===== src/rtl/s3_pkg.sv =====
// Shared definitions for the S3 context retention buffer:
// FSM state encoding and context record packing layout.
package s3_pkg;

    typedef enum logic [1:0] {
        S3_IDLE   = 2'd0,
        S3_RETAIN = 2'd1,
        S3_REPLAY = 2'd2
    } s3_state_e;

    localparam int S3_DATA_W = 4;
    localparam int S3_OP_W   = 2;
    localparam int CTX_W     = 3 * S3_DATA_W + S3_OP_W;

    // Record layout, LSB first: op, b, a, result
    localparam int OFF_OP = 0;

    function automatic int ctx_w(int dw, int ow);
        return 3 * dw + ow;
    endfunction

    function automatic int off_b(int ow);
        return ow;
    endfunction

    function automatic int off_a(int dw, int ow);
        return ow + dw;
    endfunction

    function automatic int off_res(int dw, int ow);
        return ow + 2 * dw;
    endfunction

endpackage


===== src/rtl/s3_ctx_mem.sv =====
// Context record storage: DEPTH x W registers,
// one synchronous write port, one combinational read port.
module s3_ctx_mem #(
    parameter int DEPTH = 8,
    parameter int W     = 14
) (
    input  logic                     clk,
    input  logic                     we,
    input  logic [$clog2(DEPTH)-1:0] waddr,
    input  logic [W-1:0]             wdata,
    input  logic [$clog2(DEPTH)-1:0] raddr,
    output logic [W-1:0]             rdata
);

    logic [W-1:0] mem [DEPTH];

    always_ff @(posedge clk) begin
        if (we) begin
            mem[waddr] <= wdata;
        end
    end

    assign rdata = mem[raddr];

endmodule


===== src/rtl/s3_context_store.sv =====
// Multi-entry S3 context retention buffer: captures ALU
// records while in S3, replays them in order on exit.
module s3_context_store
    import s3_pkg::*;
#(
    parameter int DATA_W    = 4,
    parameter int OP_W      = 2,
    parameter int DEPTH     = 8,
    parameter int OVERWRITE = 0
) (
    input  logic                       clk,
    input  logic                       reset_n,
    input  logic                       s3_state,
    input  logic                       in_valid,
    output logic                       in_ready,
    input  logic [DATA_W-1:0]          in_result,
    input  logic [DATA_W-1:0]          in_a,
    input  logic [DATA_W-1:0]          in_b,
    input  logic [OP_W-1:0]            in_op,
    output logic                       out_valid,
    input  logic                       out_ready,
    output logic [DATA_W-1:0]          out_result,
    output logic [DATA_W-1:0]          out_a,
    output logic [DATA_W-1:0]          out_b,
    output logic [OP_W-1:0]            out_op,
    output logic [$clog2(DEPTH+1)-1:0] count,
    output logic                       overflow,
    output logic                       busy
);

    localparam int CW = $clog2(DEPTH + 1);
    localparam int PW = $clog2(DEPTH);
    localparam int XW = ctx_w(DATA_W, OP_W);
    localparam int OB = off_b(OP_W);
    localparam int OA = off_a(DATA_W, OP_W);
    localparam int OR = off_res(DATA_W, OP_W);

    s3_state_e     state_q, state_d;
    logic [PW-1:0] wr_ptr, wr_d;
    logic [PW-1:0] rd_ptr, rd_d;
    logic [CW-1:0] cnt_q, cnt_d;
    logic          ovf_q, ovf_d;
    logic          clr;

    logic          full;
    logic          push;
    logic          pop;
    logic [XW-1:0] rdata;

    assign full      = (cnt_q == CW'(DEPTH));
    assign in_ready  = (state_q == S3_RETAIN) &&
                       (!full || OVERWRITE != 0);
    assign push      = in_valid && in_ready;
    assign out_valid = (state_q == S3_REPLAY) && (cnt_q != '0);
    assign pop       = out_valid && out_ready;

    always_comb begin
        state_d = state_q;
        wr_d    = wr_ptr;
        rd_d    = rd_ptr;
        cnt_d   = cnt_q;
        ovf_d   = ovf_q;
        clr     = 1'b0;
        unique case (state_q)
            S3_IDLE: begin
                if (s3_state) begin
                    state_d = S3_RETAIN;
                    clr     = 1'b1;
                end
            end
            S3_RETAIN: begin
                if (push) begin
                    wr_d = wr_ptr + 1'b1;
                    // Full overwrite: drop oldest, count unchanged
                    if (full) begin
                        rd_d  = rd_ptr + 1'b1;
                        ovf_d = 1'b1;
                    end else begin
                        cnt_d = cnt_q + 1'b1;
                    end
                end else if (in_valid && full) begin
                    ovf_d = 1'b1;
                end
                if (!s3_state) begin
                    state_d = (cnt_d != '0) ? S3_REPLAY : S3_IDLE;
                end
            end
            S3_REPLAY: begin
                if (s3_state) begin
                    state_d = S3_RETAIN;
                    clr     = 1'b1;
                end else begin
                    if (pop) begin
                        rd_d  = rd_ptr + 1'b1;
                        cnt_d = cnt_q - 1'b1;
                    end
                    if (cnt_d == '0) begin
                        state_d = S3_IDLE;
                    end
                end
            end
            default: begin
                state_d = S3_IDLE;
            end
        endcase
        if (clr) begin
            wr_d  = '0;
            rd_d  = '0;
            cnt_d = '0;
            ovf_d = 1'b0;
        end
    end

    always_ff @(posedge clk or negedge reset_n) begin
        if (!reset_n) begin
            state_q <= S3_IDLE;
            wr_ptr  <= '0;
            rd_ptr  <= '0;
            cnt_q   <= '0;
            ovf_q   <= 1'b0;
        end else begin
            state_q <= state_d;
            wr_ptr  <= wr_d;
            rd_ptr  <= rd_d;
            cnt_q   <= cnt_d;
            ovf_q   <= ovf_d;
        end
    end

    s3_ctx_mem #(
        .DEPTH (DEPTH),
        .W     (XW)
    ) u_mem (
        .clk   (clk),
        .we    (push),
        .waddr (wr_ptr),
        .wdata ({in_result, in_a, in_b, in_op}),
        .raddr (rd_ptr),
        .rdata (rdata)
    );

    assign out_result = out_valid ? rdata[OR +: DATA_W] : '0;
    assign out_a      = out_valid ? rdata[OA +: DATA_W] : '0;
    assign out_b      = out_valid ? rdata[OB +: DATA_W] : '0;
    assign out_op     = out_valid ? rdata[OFF_OP +: OP_W] : '0;
    assign count      = cnt_q;
    assign overflow   = ovf_q;
    assign busy       = (state_q != S3_IDLE);

endmodule


===== config.mk =====
export PLATFORM = ihp-sg13g2
export DESIGN_NAME = s3_context_store
export DESIGN_NICKNAME = d
export VERILOG_FILES = /design/src/rtl/s3_pkg.sv /design/src/rtl/s3_ctx_mem.sv /design/src/rtl/s3_context_store.sv
export SDC_FILE = /design/constraint.sdc
export NUM_CORES = 1
export LEC_CHECK = 0
export BUFFER_PORTS_ARGS = -buffer_cell sg13g2_buf_4
export CAP_MARGIN = 20
export CORE_UTILIZATION = 40
export CTS_CLUSTER_SIZE = 6
export DETAILED_ROUTE_END_ITERATION = 12
export GPL_ROUTABILITY_DRIVEN = 0
export PLACE_DENSITY = 0.6
export SLEW_MARGIN = 25
export SYNTH_ARGS = -nofsm -noshare
export SYNTH_HDL_FRONTEND = slang
export SYNTH_SLANG_ARGS = --single-unit

===== constraint.sdc =====
create_clock -name clk -period 2.3 [get_ports clk]
set_clock_uncertainty 0.05 [all_clocks]
set_input_delay 0.23 -clock clk [delete_from_list [all_inputs] [get_ports clk]]
set_output_delay 0.23 -clock clk [all_outputs]
set_load 0.02 [all_outputs]

# == Word-level counts from Yosys, hierarchy flattened ==
# Memory sizes are Yosys's and may differ from the RTL's.
# Cells that the tools add are included.
# classes
n_addsub,4
eq_ne,11
muxes,37
n_reduce_logical,21
# ops
op,n
$mux 4,11
$mux 3,8
$ne 3x3->1 const B,5
$mux 2,6
$mux 1,9
$pmux 4 s2,1
$reduce_bool 4->1,2
$add 3x1->3 const B,2
$pmux 2 s3,1
$pmux 3 s2,1
$reduce_and 3->1,2
$reduce_bool 2->1,3
$reduce_bool 3->1,2
$logic_and 1x1->1,5
$reduce_and 5->1,1
$add 4x1->4 const B,1
$eq 4x4->1 const B,1
$logic_not 4->1,1
$ne 2x2->1 const B,2
$reduce_and 2->1,2
$sub 4x1->4 const B,1
$ne 3x2->1 const B,1
$eq 2x1->1 const B,1
$eq 2x2->1 const B,1
other kinds (3),3
# word_totals
ff_bits,13
ram_bits,112
input_bits,19
out_inout_bits,22
wordCells,79
n_memories,1
# mem_list
name,depth,width,rd,rd_ports_with_merged_regs,write_ports,line,text
u_mem.mem,8,14,1,0,1,s3_ctx_mem.sv:15,logic [W-1:0] mem [DEPTH];

# == Depth between registers and ports, before layout ==
# Gate-level depths: netlist of the first run.
# logic_depth
depth_word,10
mapped_depth,8
depth_no_buf,4

# == Cells and area by module ==
# From an unflattened synthesis of the first run, not the netlist that was laid out.
# hier_totals
hier_cells,427
hier_area_um2,11129.5
# modules_own_cells
module,instances,cells_each,area_each_um2
s3_ctx_mem,1,314,9485.7
s3_context_store,1,113,1643.8

# == Least setup slack after synthesis of the first run ==
# Ideal clock, no wire load.
# synth_timing
path_type,reg2out
start,"register cnt_q[0], in the netlist count[0]"
end,output port out_a[0]
t_arrival_ps,1127
t_required_ps,2020
setup_slack_ps,893
path_stages_with_launch,7
n_path_buf,2
cell_sequence,dfrbpq_1 > buf_8 > nor4_2 > nor2_1 > nand2_2 > buf_8 > o21ai_1
# synth_between
elab_chain_cells,3
# synth_lines
item,line,text
start: declaration,s3_context_store.sv:41,"logic [CW-1:0] cnt_q, cnt_d;"
start signal: assignment,s3_context_store.sv:125,cnt_q <= cnt_d;
$reduce_bool 4->1,s3_context_store.sv:54,assign out_valid = (state_q == S3_REPLAY) && (cnt_q != '0);
$logic_and 1x1->1,s3_context_store.sv:54,
net out_valid,s3_context_store.sv:20,"output logic out_valid,"
$mux 4,s3_context_store.sv:143,assign out_a = out_valid ? rdata[OA +: DATA_W] : '0;
end: declaration,s3_context_store.sv:23,"output logic [DATA_W-1:0] out_a,"
# The timed path passes the listed nets, and every way through them passes these cells.

# == Worst setup path after layout of the first run ==
# layout_timing
start,"register cnt_q[0], in the netlist count[0]"
end,output port out_b[1]
# layout_between
elab_chain_cells,3
# layout_lines
item,line,text
$reduce_bool 4->1,s3_context_store.sv:54,
$logic_and 1x1->1,s3_context_store.sv:54,
$mux 4,s3_context_store.sv:144,assign out_b = out_valid ? rdata[OB +: DATA_W] : '0;
end: declaration,s3_context_store.sv:24,"output logic [DATA_W-1:0] out_b,"
# Every way passes these cells.

==> results of run 1 <==
[cell usage after synthesis]
cell type    n
nor4_2       1
or4_1        2
buf_2        5
mux4_1      28
nand2_1     18
o21ai_1     19
nor3_1       6
buf_1       25
or2_1        2
nand4_1      2
nor3_2       2
nor2b_1      6
inv_1       23
nor4_1       6
nor2_1       9
or3_1        2
a21oi_2      1
a21oi_1      9
xnor2_1      4
nand3_1      8
nand3b_1     3
a21o_1       3
nand2_2      1
a221oi_1     1
dfrbpq_1   125
and2_1       2
tiehi        1
mux2_1     112
buf_8       10
buf_16       2
and3_1       1
buf_4       10
nand2b_1     4
a22oi_1      2
xor2_1       1
[worst max-delay path, delay by kind of cell, from the launching register on]
family	cells	cell delay (ns)
simple gates	3	0.61
buf+inv	3	0.46
flops	1	0.21
compound gates	1	0.14
[worst max path at each step]
stage / end / slack (ns) / depth (start not counted)
after floorplan: out_a[0] / 0.89 / 6
after global placement: out_result[0] / 0.56 / 7
after detailed placement: out_b[1] / 0.54 / 7
after CTS: out_b[1] / 0.13 / 7
after global routing: out_b[1] / 0.04 / 7
final: out_b[1] / 0.23 / 7
[layer usage]
layer | part of all wire (%) | routed length, um
Metal5 | 0 | 0
Metal4 | 1.5 | 292
Metal3 | 46 | 8660
Metal2 | 53 | 9920
[where the power goes]
group | switching [mW] | internal (mW)
Combinational | 0.419 | 0.604
Clock | 0.819 | 2.06
Sequential | 0.201 | 3.69
Total | 1.44 | 6.36
[per-stage QoR]
stage	hold slack, ns	instance area [um2]	util [%]	power [mW]
6_report	0.0347	13700	50.5	7.80
4_1_cts	0.00981	13700	50.5	7.83
3_3_place_gp	0.239	12100	44.8	4.91
2_1_floorplan	0.249	12000	-	4.69
5_1_grt	0.00625	13700	50.5	8.10
3_5_place_dp	0.246	12100	44.8	4.93
[final cells by class]
cell class / count / area [um2]
inverters: 23 / 125
clock inverters: 3 / 16.3
tie cells: 112 / 813
clock buffers: 49 / 1500
repair buffers: 78 / 876
multi-input cells: 255 / 4220
flip-flops and latches: 125 / 6120
fillers: 1471 / 13400
[flip-flops by register name, indices dropped and copies added (netlist names)]
name       flops
u_mem.mem    112
state_q        2
rd_ptr         3
overflow       1
count          4
wr_ptr         3
[kinds of logic after synthesis]
| kind of cell | after synthesis | synth area share (%) |
|---|---|---|
| other cells | 1 | 0.0649 |
| simple gates | 75 | 6.33 |
| mux | 140 | 27.7 |
| flops | 125 | 54.8 |
| xor+xnor | 5 | 0.649 |
| compound gates | 35 | 3.07 |
| buf+inv | 75 | 7.37 |
[repair_timing]
item | in CTS | in global routing
setup endpoints to repair | 0 | 5
endpoints found under the hold margin | 1 | 0
hold buffers | 1 | 0
gates resized for setup | 0 | 0
setup buffers | 0 | 3
==> impl_metrics.tcl, run 1 <==
set metrics [dict create \
    violations "fanout limit" \
    crit_path_end_kind "output pin" \
    die_area_um2 40900 \
    use_metal4_pct 0 \
    slew_headroom_pct 79.4 \
    fin_ws_ns 0.227 \
    grt_use_metal2_pct 15.7 \
    status "complete, but fails checks" \
    finalWirelength_um 18900 \
    cap_violations 0 \
    hold_path_class "input pin to asynchronous set/reset pin" \
    grt_pass1_wl_um 29700 \
    metal3_usage_pct 10.6 \
    cts_made_buffers 49 \
    syn_area_um2 11200 \
    rsz0062_at_grt "false" \
    grt_pass1_vias 4170 \
    drive_gt1_share_pct 15.5 \
    yosys_warnings 1 \
    core-area_um2 27100 \
    synth.largest_area_cell "dfrbpq_1" \
    drt-initial-drc-count 172 \
    fin_crit_sh_pct 90.1 \
    drv_fanout 1 \
    cts_tree "built" \
    ir_worst_vdd_v 0.00284 \
    final_common_cell "dfrbpq_1" \
    wire_per_inst_um 29.2 \
    grt_start_max_net_pins 17 \
    synth_seq_cells 125 \
    worstPathArrival_ns 1.79 \
    drt-vias-per-instance 5.90 \
    preCtsSetupSlack_ns 0.538 \
    hold_violations 0 \
    first_pass_iters 4 \
    cts_root_buffer "buf_8" \
    fmax_mhz 482 \
    dp_hpwl_um 13100 \
    drcViolationCount 0 \
    syn_to_final_growth_pct 22.4 \
    grt_busiest_layer "Metal2" \
    setup_violations 0 \
    reg2regPathDepth 5 \
    worstPathRequired_ns 2.02 \
    r2r_start "state_q[0]$_DFFE_PN0P_" \
    powerDensity_nw_per_um2 570 \
    htree_levels 5 \
    cts_buffer_depth 3 \
    rows 43 \
    dp.cells 589 \
    nets 663 \
    ys_types 35 \
    routed-via-count 3804 \
    io_pins 41 \
    r2r_setup_slack_ns 0.64 \
    n_tap_cell 0 \
    cp-start-kind "flop" \
    antenna_found_initial 0 \
    track_usage_pct 6.44 \
    die_h_um 202 \
    diodes 0 \
    layoutNonFillerInstCount 645 \
    ant_nets 0 \
    crit_type "flop to output pin" \
    numPortBuffers 40 \
    grt.overflow.total 0 \
    worstPathMaxFanout 8 \
    crit_path_top_delay_cell "nor4_2" \
    syn-instance-count 456 \
    r2r_end "u_mem.mem[5][12]$_DFFE_PP_" \
    clock_latency_ns 0.37 \
    crit_start "count[0]$_DFFE_PN0P_" \
    drv_slew 0 \
    yosysSeqAreaShare_pct 54.8 \
    synth.avg_cell_area_um2 24.5 \
    post-route-min-period_ns 2.07 \
    start_util_pct 41.3 \
    tightest_slew_ns 0.517 \
    yosys-top-cells-area "dfrbpq_1 (55%), mux2_1 (18%), mux4_1 (9.5%), buf_8 (2.1%), buf_1 (1.6%)" \
    yosys.area.top_type_share_pct 54.8 \
    crit_chain "buf_1, nor4_2, nor2_1, nand2_2, buf_2, o21ai_1, buf_4" \
    slowest_delay_ns 0.33 \
    p_leak_nw 934 \
    fin_setup_tns_ns 0 \
    die_x_um 202 \
    clkSlewWorstSetupHoldPaths_ns 0.02 \
    layout_common_cells "dfrbpq_1 (125), mux2_1 (112), tiehi (112), buf_4 (40), buf_8 (33)" \
    cts.sinks 125 \
]
No activity file was read; power rests on OpenSTA's default activity.
==> run 2, diff against run 1 <==
--- a/config.mk
+++ b/config.mk
@@ -15,4 +15,5 @@
 export SLEW_MARGIN = 25
 export SYNTH_ARGS = -nofsm -noshare
 export SYNTH_HDL_FRONTEND = slang
+export SYNTH_HIERARCHICAL = 1
 export SYNTH_SLANG_ARGS = --single-unit
==> run 2 against run 1 <==
The run still ends with fanout limit unresolved. Critical path depth shrank 2. Via count shrank 5.7%. Largest power group unchanged. Synthesized cell count shrank 6.4%.
==> impl_metrics.tcl, run 2 <==
set metrics [dict create \
    status "complete, but fails checks" \
    violations "fanout limit" \
    seq_power_share_pct 51.2 \
    cts_setup_buffers 0 \
    powerDensity_nw_per_um2 569 \
    die_area_um2 40700 \
    final_core_util_pct 50.7 \
    drcViolationCount 0 \
    worstPathArrival_ns 1.67 \
    clkSlewWorstSetupHoldPaths_ns 0.02 \
    grt.overflow.total 0 \
    clock_latency_ns 0.36 \
    rows 43 \
    routed-via-count 3586 \
    yosys-top-cells-area "dfrbpq_1 (55%), mux2_1 (21%), mux4_1 (9.6%), buf_8 (2.8%), and2_1 (1.5%)" \
    intPower_mw 6.46 \
    post-route-min-period_ns 1.95 \
    fin_crit_sh_pct 84.9 \
    cts.sinks 125 \
    die_x_um 202 \
    fin_setup_tns_ns 0 \
    cts_tree "built" \
    track_usage_pct 6.35 \
    path_buf_inv 2 \
    synthTopCellsByCount "mux2_1 (128), dfrbpq_1 (125), mux4_1 (28)" \
    largest_register_ffs 112 \
    htree_levels 5 \
    n_tap_cell 0 \
    core-area_um2 27000 \
    final_common_cell "mux2_1" \
    io_pins 41 \
    hold_violations 0 \
    cap_violations 0 \
    syn_area_um2 11100 \
    p_leak_nw 931 \
    syn_to_final_growth_pct 23.0 \
    wire_per_inst_um 30.1 \
    setup_violations 0 \
    crit_family "multiplexers" \
    rsz0062_at_grt "false" \
    grt_pass1_vias 4095 \
    ant_nets 0 \
    synth_seq_cells 125 \
    worstPathMaxFanout 8 \
    grt_start_max_net_pins 17 \
    p_clk_share_pct 36.9 \
    antenna_found_initial 0 \
    diodes 0 \
    nets 637 \
    yosys.area.top_type_share_pct 55.0 \
    slowest_delay_ns 0.42 \
    drt-initial-drc-count 157 \
    p_switching_mw 1.34 \
    cts_buffer_depth 3 \
    cp-start-kind "flop" \
    drv_slew 0 \
    fmax_mhz 512 \
    cts_made_buffers 49 \
    worstPathRequired_ns 2.02 \
    drt-vias-per-instance 5.79 \
    die_h_um 202 \
    yosysSeqAreaShare_pct 55.0 \
    ys.flop_type "dfrbpq_1" \
    first_pass_iters 4 \
    slew_headroom_pct 83.6 \
    ir_worst_vdd_v 0.00330 \
    dp_hpwl_um 13000 \
    yosys_warnings 4 \
    drive_gt1_share_pct 17.8 \
    crit_path_top_delay_cell "dfrbpq_1" \
    hold-worst-slack_ns 0.0218 \
    synth.largest_area_cell "dfrbpq_1" \
    ys_types 32 \
    numPortBuffers 40 \
    worst_path_most_repeated_cell "buf_4" \
    syn-instance-count 427 \
    crit_chain "buf_4, mux4_1, mux2_1, and2_1, buf_4" \
    regMostFlops "u_mem/mem" \
    synth.avg_cell_area_um2 26.1 \
    finalWirelength_um 18600 \
    yosysMostFrequentCell "mux2_1" \
    drv_fanout 1 \
    layout_common_cells "mux2_1 (128), dfrbpq_1 (125), tiehi (112), buf_4 (41), buf_8 (34)" \
    start_util_pct 41.2 \
    cts_root_buffer "buf_8" \
    grt_pass1_wl_um 29100 \
    switching_share_pct 17.2 \
    crit_type "flop to output pin" \
    p_comb_share_pct 11.9 \
    hold_path_class "input pin to flop" \
    tightest_slew_ns 0.412 \
    crit_path_end_kind "output pin" \
]
==> run 2: changes by cell type after synthesis, sizes merged, moves of 3 or more <==
cell | before | now
and2 | 2 | 18
buf | 52 | 40
inv | 23 | 5
mux2 | 112 | 128
nand2 | 19 | 7
nor2 | 9 | 19
nor3 | 8 | 3
nor4 | 7 | 1
o21ai | 19 | 8
xor2 | 1 | 4
==> run 2: power by group through the flow <==
stage	sequential [mW]	combinational [mW]	clock (mW)
floorplan	3.94	0.779	0
global placement	4.00	0.911	0
detailed placement	4.02	0.921	0
CTS	4.00	0.933	2.91
global route	4.04	1.01	3.02
finish	3.99	0.927	2.88
==> run 2: path summary, 6_finish.rpt <==
check / slack (ns) / startpoint / depth (start not counted) / to
setup / recovery: 0.35 / rd_ptr[2]$_DFFE_PN0P_ / 5 / out_b[0]
hold reg to reg: 0.26 / u_mem/mem[4][3]$_DFFE_PP_ / 1 / u_mem/mem[4][3]$_DFFE_PP_
max in group asynchronous: 1.93 / reset_n / 2 / state_q[0]$_DFFE_PN0P_
min in group asynchronous: 0.03 / reset_n / 1 / count[1]$_DFFE_PN0P_
setup reg to reg: 0.59 / state_q[0]$_DFFE_PN0P_ / 6 / u_mem/mem[4][4]$_DFFE_PP_
hold / removal: 0.02 / s3_state / 3 / state_q[0]$_DFFE_PN0P_
==> run 2: cell families after synthesis <==
family / synth area share [%]
buffers and inverters: 5.61
muxes: 30.5
xor gates and xnor gates: 0.913
DFF: 55.0
other: 0.0652
and+or+nand+nor: 6.16
AOI/OAI and AO/OA: 1.78
==> run 2: layer usage <==
metal	up-vias	GRT usage, %	routed length [um]
Metal1	1924	-	-
Metal2	1638	15.7	10300
Metal3	24	10.3	8210
Metal4	0	0	79
Metal5	-	0	0
==> run 2: cell type report <==
cell class              instances  area [um2]
repair buffers                 69         833
clock inverters                 3        16.3
fillers                      1464       13300
tie cells                     112         813
multi-input cells             256        4370
inverters                       5        27.2
flip-flops and latches        125        6120
clock buffers                  49        1500
==> run 2: worst min-delay path, delay by kind of cell <==
kind / cells / cell delay, ns
AOI/OAI and AO/OA: 1 / 0.04
buffers and inverters: 2 / 0.13
==> run 2: through the flow <==
| step | cells | setup slack (ns) | power [mW] | cell area (um2) |
|---|---|---|---|---|
| detailed placement | 566 | 0.553 | 4.94 | 12200 |
| global route | 619 | 0.212 | 8.07 | 13700 |
| floorplan | 538 | 0.994 | 4.72 | 11900 |
| global placement | 566 | 0.539 | 4.92 | 12200 |
| finish | 619 | 0.347 | 7.79 | 13700 |
| CTS | 618 | 0.299 | 7.84 | 13700 |
==> run 2: what timing repair did <==
action | in CTS | in global routing
hold buffers | 0 | 1
hold endpoints to repair | 0 | 1
gates resized for setup | 0 | 0
